### config.mk
export PLATFORM = asap7
export DESIGN_NAME = dp_queue_flat
export DESIGN_NICKNAME = d
export VERILOG_FILES = /design/src/rtl/sys_defs.sv /design/src/rtl/dp_queue_if.sv /design/src/rtl/dp_queue.sv /design/src/flat_wrapper.sv
export SDC_FILE = /design/constraint.sdc
export NUM_CORES = 2
export LEC_CHECK = 0
export ABC_AREA = 1
export BUFFER_PORTS_ARGS = -buffer_cell BUFx2_ASAP7_75t_R
export CAP_MARGIN = 20
export CORE_MARGIN = 1.2
export CORE_UTILIZATION = 48
export CORNER = BC
export CTS_BUF_LIST = BUFx8_ASAP7_75t_R
export DETAILED_ROUTE_END_ITERATION = 16
export GPL_TIMING_DRIVEN = 0
export PLACE_DENSITY = 0.67
export SETUP_SLACK_MARGIN = 2.0
export SLEW_MARGIN = 40
export SYNTH_ARGS = -nofsm -noshare
export SYNTH_HDL_FRONTEND = slang
export SYNTH_SLANG_ARGS = --single-unit
export TNS_END_PERCENT = 50
### constraint.sdc
# times in ps, capacitances in fF
create_clock -name clock -period 440 [get_ports clock]
set_clock_uncertainty 20 [all_clocks]
set_input_delay 22 -clock clock [delete_from_list [all_inputs] [get_ports clock]]
set_output_delay 22 -clock clock [all_outputs]
set_load 1 [all_outputs]
### src/rtl/sys_defs.sv
// Shared front-end/back-end definitions used across the out-of-order core.
// Holds the rename-to-dispatch packet format and the dispatch queue depth.
package sys_defs;

    // Default number of entries in the dispatch queue
    localparam int DPQ_DEPTH = 8;

    // Physical register tag and ROB index widths
    localparam int PRN_W = 6;
    localparam int ROB_W = 5;

    // Functional unit class an instruction is steered toward
    typedef enum logic [1:0] {
        FU_ALU    = 2'd0,
        FU_MULT   = 2'd1,
        FU_MEM    = 2'd2,
        FU_BRANCH = 2'd3
    } FU_TYPE;

    // One renamed instruction travelling from rename to the RS banks
    typedef struct packed {
        logic             valid;
        logic [31:0]      pc;
        logic [31:0]      inst;
        logic [PRN_W-1:0] dest_prn;
        logic [PRN_W-1:0] src1_prn;
        logic [PRN_W-1:0] src2_prn;
        logic [ROB_W-1:0] rob_idx;
        FU_TYPE           fu;
    } RN_DP_PACKET;

endpackage

### src/rtl/dp_queue_if.sv
// Bundle of the dispatch queue's data-path signals: two packet lanes in from
// rename, two packet lanes out to the RS banks, bank-full flags, stall and
// occupancy. The master side is the rename/RS environment, the slave side
// is the queue itself.
interface dp_queue_if
    import sys_defs::*;
#(
    parameter int CNT_W = $clog2(DPQ_DEPTH) + 1
);

    RN_DP_PACKET [1:0] rn_dp_packet_in;
    logic        [1:0] rs_full;
    RN_DP_PACKET [1:0] rn_dp_packet_out;
    logic              dp_stall;
    logic [CNT_W-1:0]  dpq_count;

    modport master (
        output rn_dp_packet_in,
        output rs_full,
        input  rn_dp_packet_out,
        input  dp_stall,
        input  dpq_count
    );

    modport slave (
        input  rn_dp_packet_in,
        input  rs_full,
        output rn_dp_packet_out,
        output dp_stall,
        output dpq_count
    );

endinterface

### src/rtl/dp_queue.sv
// Two-wide in-order dispatch buffer between rename and the two RS banks.
// Buffers renamed packets in a circular array, steers the two oldest stored
// entries onto whichever RS lanes are free, and stalls rename while fewer
// than two free slots remain. Nothing bypasses from input to output: an
// entry must be stored for at least one edge before it can be dispatched.
module dp_queue
    import sys_defs::*;
#(
    parameter int DEPTH = DPQ_DEPTH,
    parameter int CNT_W = $clog2(DEPTH) + 1
) (
    input  logic       clock,
    input  logic       reset,
    input  logic       squash,
    dp_queue_if.slave  dpq
);

    localparam int PTR_W = $clog2(DEPTH);

    RN_DP_PACKET      mem [DEPTH];
    logic [PTR_W-1:0] head;
    logic [PTR_W-1:0] tail;
    logic [CNT_W-1:0] count;

    logic             stall;
    logic [1:0]       n_enq;
    logic [1:0]       n_deq;
    logic [PTR_W-1:0] head_nx1;
    logic [PTR_W-1:0] tail_lane1;
    RN_DP_PACKET [1:0] pkt_out;

    // Stall depends only on the registered count, so rename never sees a
    // combinational path from the RS full flags.
    assign stall      = (count > CNT_W'(DEPTH - 2));
    assign head_nx1   = head + PTR_W'(1);
    // A valid lane 1 packs directly behind lane 0, or into the tail slot
    // itself when lane 0 is empty, so the buffer never holds a hole.
    assign tail_lane1 = tail + PTR_W'(dpq.rn_dp_packet_in[0].valid);

    // Count the lanes accepted from rename this cycle; nothing is taken while stalled
    always_comb begin
        n_enq = 2'd0;
        if (!stall) begin
            n_enq = {1'b0, dpq.rn_dp_packet_in[0].valid}
                  + {1'b0, dpq.rn_dp_packet_in[1].valid};
        end
    end

    // Steer the oldest stored entries onto the lowest-index free RS lanes
    always_comb begin
        pkt_out = '0;
        n_deq   = 2'd0;
        if (count != '0) begin
            if (!dpq.rs_full[0]) begin
                pkt_out[0]       = mem[head];
                pkt_out[0].valid = 1'b1;
                n_deq            = 2'd1;
                if (!dpq.rs_full[1] && (count >= CNT_W'(2))) begin
                    pkt_out[1]       = mem[head_nx1];
                    pkt_out[1].valid = 1'b1;
                    n_deq            = 2'd2;
                end
            end else if (!dpq.rs_full[1]) begin
                pkt_out[1]       = mem[head];
                pkt_out[1].valid = 1'b1;
                n_deq            = 2'd1;
            end
        end
    end

    // Write accepted packets into the storage array; payload needs no reset
    always_ff @(posedge clock) begin
        if (reset && !squash && !stall) begin
            if (dpq.rn_dp_packet_in[0].valid) begin
                mem[tail] <= dpq.rn_dp_packet_in[0];
            end
            if (dpq.rn_dp_packet_in[1].valid) begin
                mem[tail_lane1] <= dpq.rn_dp_packet_in[1];
            end
        end
    end

    // Advance pointers and occupancy; squash discards this cycle's push and pop
    always_ff @(posedge clock or negedge reset) begin
        if (!reset) begin
            head  <= '0;
            tail  <= '0;
            count <= '0;
        end else if (squash) begin
            head  <= '0;
            tail  <= '0;
            count <= '0;
        end else begin
            head  <= head + PTR_W'(n_deq);
            tail  <= tail + PTR_W'(n_enq);
            count <= count + CNT_W'(n_enq) - CNT_W'(n_deq);
        end
    end

    assign dpq.rn_dp_packet_out = pkt_out;
    assign dpq.dp_stall         = stall;
    assign dpq.dpq_count        = count;

endmodule

### src/flat_wrapper.sv
// flat-port wrapper written by rule: the top's interface ports become plain ports
module dp_queue_flat import sys_defs::*;
#(
    parameter int DEPTH = DPQ_DEPTH,
    parameter int CNT_W = $clog2(DEPTH) + 1
)
  (clock, reset, squash, dpq_rn_dp_packet_in, dpq_rs_full, dpq_rn_dp_packet_out, dpq_dp_stall, dpq_dpq_count);
  dp_queue_if #(.CNT_W(CNT_W)) dpq_i ();
  input  logic clock;
  input  logic reset;
  input  logic squash;
  input wire logic [$bits(dpq_i.rn_dp_packet_in)-1:0] dpq_rn_dp_packet_in;
  input wire logic [$bits(dpq_i.rs_full)-1:0] dpq_rs_full;
  output wire logic [$bits(dpq_i.rn_dp_packet_out)-1:0] dpq_rn_dp_packet_out;
  output wire logic [$bits(dpq_i.dp_stall)-1:0] dpq_dp_stall;
  output wire logic [$bits(dpq_i.dpq_count)-1:0] dpq_dpq_count;
  assign dpq_i.rn_dp_packet_in = dpq_rn_dp_packet_in;
  assign dpq_i.rs_full = dpq_rs_full;
  assign dpq_rn_dp_packet_out = dpq_i.rn_dp_packet_out;
  assign dpq_dp_stall = dpq_i.dp_stall;
  assign dpq_dpq_count = dpq_i.dpq_count;
  dp_queue #(.DEPTH(DEPTH), .CNT_W(CNT_W)) u_core (.clock(clock), .reset(reset), .squash(squash), .dpq(dpq_i));
endmodule
**Yosys cells after proc, flatten, opt, wreduce, memory -nomap -nowiden**

Memories as Yosys holds them, arrays and structs flattened.
Index checks and enable logic that the tools add are counted.

- $add $sub $neg: 7
- Magnitude comparators: 2
- Muxes and demuxes: 19
- Reduce and logical (&&, ||, !) cells: 7

Operators with widths:

| kind | number |
|---|---|
| $mux 90 | 4 |
| $mux 180 | 1 |
| $mux 2 | 4 |
| $mux 1 | 7 |
| $add 3x2->3 | 2 |
| $mux 3 | 2 |
| $add 4x2->4 | 1 |
| $ge 4x2->1 const B | 1 |
| $gt 4x3->1 const B | 1 |
| $mux 4 | 1 |
| $reduce_bool 4->1 | 1 |
| $sub 4x2->4 | 1 |
| $add 3x1->3 | 1 |
| $add 3x1->3 const B | 1 |
| $logic_and 1x1->1 | 3 |
| $logic_not 1->1 | 3 |
| $add 1x1->2 | 1 |

- Memories: 1
- Output and inout port bits: 185
- Logic and storage cells: 39
- Memory bits (writable): 720
- Input bits: 185
- Flip-flop bits (word level): 10

Memory list:

| memory | depth | bits a word | read ports | clocked after Yosys merged registers in | write ports | RTL line | RTL |
|---|---|---|---|---|---|---|---|
| u_core.mem | 8 | 90 | 2 | 0 | 2 | dp_queue.sv:20 | `RN_DP_PACKET mem [DEPTH];` |

**Longest topological paths before layout**

- Word-level depth: 7
- Depth in mapped cells: 11
- Gate-level depth less buffers: 9

**Worst setup path after synthesis**

No wires, ideal clock.

- Kind: register to register
- From: register u_core.count[2], in the netlist u_core.dpq.dpq_count[2]
- To: register u_core.count[1], in the netlist u_core.dpq.dpq_count[1]
- Path buffers: 1
- Arrival: 274.2 ps
- Setup time: 15.2 ps
- Setup slack: 130.6 ps
- Stages on the path, launching flop included: 8
- Required time: 404.8 ps
- Cells stage by stage: DFFASRHQNx1 > NAND2x1 > OAI21x1 > NOR2x1 > BUFx2 > FAx1 > FAx1 > NOR2x1

- Cells in the longest elaborated chain, start to end: 7
- Elaborated cells between the ends (all ways): 11
- Those cells by class: 2 x add/sub; 2 x order compare; 5 x mux; 2 x reduce/logical

Ends and longest elaborated chain:

| item | RTL line | RTL |
|---|---|---|
| from (decl) | dp_queue.sv:23 | `logic [CNT_W-1:0] count;` |
| from (signal assigned) | dp_queue.sv:96 | `count <= count + CNT_W'(n_enq) - CNT_W'(n_deq);` |
| branches (longest 5 deep; another with $gt 4x3->1) | -- |  |
| $sub 4x2->4 (*) | dp_queue.sv:96 |  |
| $mux 4 (*) | dp_queue.sv:89 | `end else if (squash) begin` |

Every way passes the cells marked *.

**Final worst setup path**

- From: register u_core.head[1]
- To: output port dpq_rn_dp_packet_out[127]

- Cells in the longest elaborated chain, start to end: 5
- Elaborated cells between the ends (all ways): 6
- Those cells by class: 1 x add/sub; 4 x mux; 1 x memory

Ends and longest elaborated chain:

| item | RTL line | RTL |
|---|---|---|
| from (decl) | dp_queue.sv:21 | `logic [PTR_W-1:0] head;` |
| from (signal assigned) | dp_queue.sv:94 | `head <= head + PTR_W'(n_deq);` |
| $add 3x1->3 | dp_queue.sv:35 | `assign head_nx1 = head + PTR_W'(1);` |
| $mem_v2 8x90 (*) | -- |  |
| $mux 90 | dp_queue.sv:58 | `if (!dpq.rs_full[1] && (count >= CNT_W'(2))) begin` |
| $mux 90 (*) | dp_queue.sv:54 | `if (!dpq.rs_full[0]) begin` |
| $mux 180 (*) | dp_queue.sv:53 | `if (count != '0) begin` |
| to (decl) | flat_wrapper.sv:14 | `output wire logic [$bits(dpq_i.rn_dp_packet_out)-1:0] dpq_rn_dp_packet_out;` |

Mark *: on every way between the ends. The rest lies on a longest branch, timed or not.

==> out/qor.yml <==
run_status:
  status: "completed"
placement:
  hpwl_um: 20100
  place_area_um2: 790
  place_ws_ps: 45.9
  place.gp.congestion: 0.642
  dpl.cell_count: 7374
  io_buffers: 190
clock_tree:
  cts_sinks: 722
  cts-buffers-inserted: 93
  cts_max_level: 3
  cts_root_buffer: "BUFx8"
  clk_pin_slew_worst_paths_ps: 11
  cts_tree: "done"
  clk_path_buf_depth: 3
  cts.repair.resized: 0
  clk_latency_ps: 80
die:
  die_area_um2: 1790
  row_count: 147
  dieWidth_um: 42.3
  coreArea_um2: 1580
  die_h_um: 42.3
  initial_core_util_pct: 48.4
  ioPinCount: 370
sta:
  tightestPinTransition_ps: 114
  setup_viol: 0
  grt_setup_unrepaired: "false"
  min_period_ps: 436
  fin_crit_sh_pct: 99.1
  drv_slew: 0
  tns_ps: 0
  fmax_mhz: 2290
  hold_viol_final: 0
  relSlewSlack_pct: 64.4
  whs_ps: 7.62
  fin_ws_ps: 4.02
critical_path:
  crit-reg2reg-launch: "u_core.dpq.dpq_count[2]"
  cp_max_fo: 10
  criticalPathCategory: "reg -> out"
  worstSetupStartpointType: "flop"
  crit_required_ps: 398
  ff2ff_path_depth: 10
  end_kind: "output pin"
  r2r_setup_slack_ps: 25
  crit_arrival_ps: 394
  reg2reg_to: "u_core.mem[6][79]"
finish:
  antennaDiodeCount: 0
  multi_input_area_um2: 468
  regArea_um2: 211
  postLayoutCellArea_um2: 921
  drive_above_1_share_pct: 39.7
  fill_cells: 8799
  final_util_pct: 58.2
  nNetsFinal: 8764
  final_cells: 9018
  synthToLayoutAreaGrowth_pct: 20.3
yosys:
  syn_inst: 6807
  async_reset_ff_share_pct: 1.39
  yosys.area.top_type: "DFFHQNx1"
  yosys.cell_count.top_type: "NAND2x1"
  ys_seq_elements: 722
  synth_commonest_cells: "NAND2x1, INVx1, DFFHQNx1"
  yosysUniqueCellTypes: 31
  yosysWarnings: 1
  netlist.area_leader.share_pct: 27.1
  synthTopCellsByArea: "DFFHQNx1, NAND2x1, AOI21x1, AND2x2, AO22x1"
  synth_ff_type: "DFFHQNx1"
  seq_area_frac_synth_pct: 27.6
  netlist_area_um2: 765
  syn_area_per_cell_um2: 0.112
drt:
  drt_iter0_markers: 1156
  drc: 0
  first_pass_iters: 4
  drtAntennaViolNets: 0
  wire_per_inst_um: 3.41
  wl_um: 30800
  viasPerCell: 8.08
  num_vias: 72842
run:
  cap_violations: 0
global_routing:
  grt_pass1_vias: 63533
  grt_start_max_net_pins: 13
  grt_first_pass_wirelength_um: 42000
  grtUsageTotal_pct: 19.8
  overflow: 0
pwr:
  pwr-share-clk_pct: 14.2
  vdd_drop_max_uv: 10900
  power_leakage_nw: 650
  sw_frac_of_total_pct: 42.6
  p_seq_share_pct: 30.1
  power.switching_mw: 6.74
  p_per_area_nw_per_um2: 17200
  p_comb_share_pct: 55.7
  internal-power_mw: 9.10
  finalPower_mw: 15.8
min_path:
  hp-class: "in -> reg"
  holdPathStages: 8
  worstHoldStart: "dpq_rn_dp_packet_in[170]"
  hold_end: "u_core.mem[7][80]"
power by group through the flow:
stage	clock network [mW]	registers [mW]	logic (mW)
4_1_cts	2.22	4.77	8.57
3_5_place_dp	0	4.85	7.90
3_3_place_gp	0	4.84	7.85
2_1_floorplan	0	4.82	6.23
5_1_grt	2.31	4.81	8.99
6_report	2.26	4.77	8.82
worst max-delay path by stage:
stage / from / end / slack [ps]
6_report: u_core.head[1] / dpq_rn_dp_packet_out[127] / 4
5_1_grt: u_core.head[1] / dpq_rn_dp_packet_out[169] / 3
4_1_cts: u_core.head[1] / dpq_rn_dp_packet_out[169] / 9
3_5_place_dp: u_core.dpq.dpq_count[2] / u_core.mem[6][81] / 46
3_3_place_gp: u_core.dpq.dpq_count[2] / u_core.mem[6][79] / 47
2_1_floorplan: u_core.dpq.dpq_count[2] / u_core.dpq.dpq_count[1] / 131
flip-flops by register name, summed over array words and instances (netlist names):
signal / flops
u_core.mem: 712
u_core.dpq.dpq_count: 4
u_core.head: 3
u_core.tail: 3
metal layers:
metal | track usage, % | wire, µm | up-vias
M6 | 0.220 | 58 | 6
M3 | 38.9 | 14100 | 7183
M4 | 10.6 | 5280 | 1238
M1 | - | - | 25567
M7 | 0.0123 | 8 | -
M5 | 7.05 | 1820 | 46
M2 | 40.6 | 9500 | 38802
cell families after synthesis:
| group | synth area share, % |
|---|---|
| other | 0.00572 |
| XOR/XNOR | 0.0629 |
| buffers and inverters | 11.3 |
| flip-flops | 27.6 |
| AND/OR/NAND/NOR | 29.7 |
| AO/OA/AOI/OAI | 31.3 |
| adder cells (fa/ha/maj) | 0.0800 |
critical path: stages, from the launching register on:
cell         delay [ps]
DFFASRHQNx1          38
BUFx2                26
NOR2x1               15
BUFx2                30
BUFx2                36
BUFx2                39
BUFx2                51
AOI22x1              18
AND3x1               19
OAI21x1              12
BUFx2                15
timing repair:
item	in CTS	in global routing
hold buffers	1475	0
setup buffers	0	0
endpoints found under the hold margin	732	0
layout by cell type (no fill, tap or decap), drive strengths merged, types with 186 or more instances in the layout:
cell / n
BUF: 2458
AO22: 400
DFFHQN: 712
AOI22: 186
OAI21: 418
OA21: 296
INV: 879
NAND2: 1456
AND2: 660
AOI21: 625
area by class of cell:
type | count | share of cell area (%)
clock inverters | 51 | 0.269
multi-input cells | 4581 | 50.8
inverters | 828 | 3.94
clock buffers | 118 | 2.24
tie cells | 10 | 0.0475
repair buffers | 1665 | 13.2
plain buffers | 675 | 5.43
flip-flops and latches | 722 | 23.0
well taps | 368 | 1.17
Note: power is estimated with default switching activity, not from simulation.
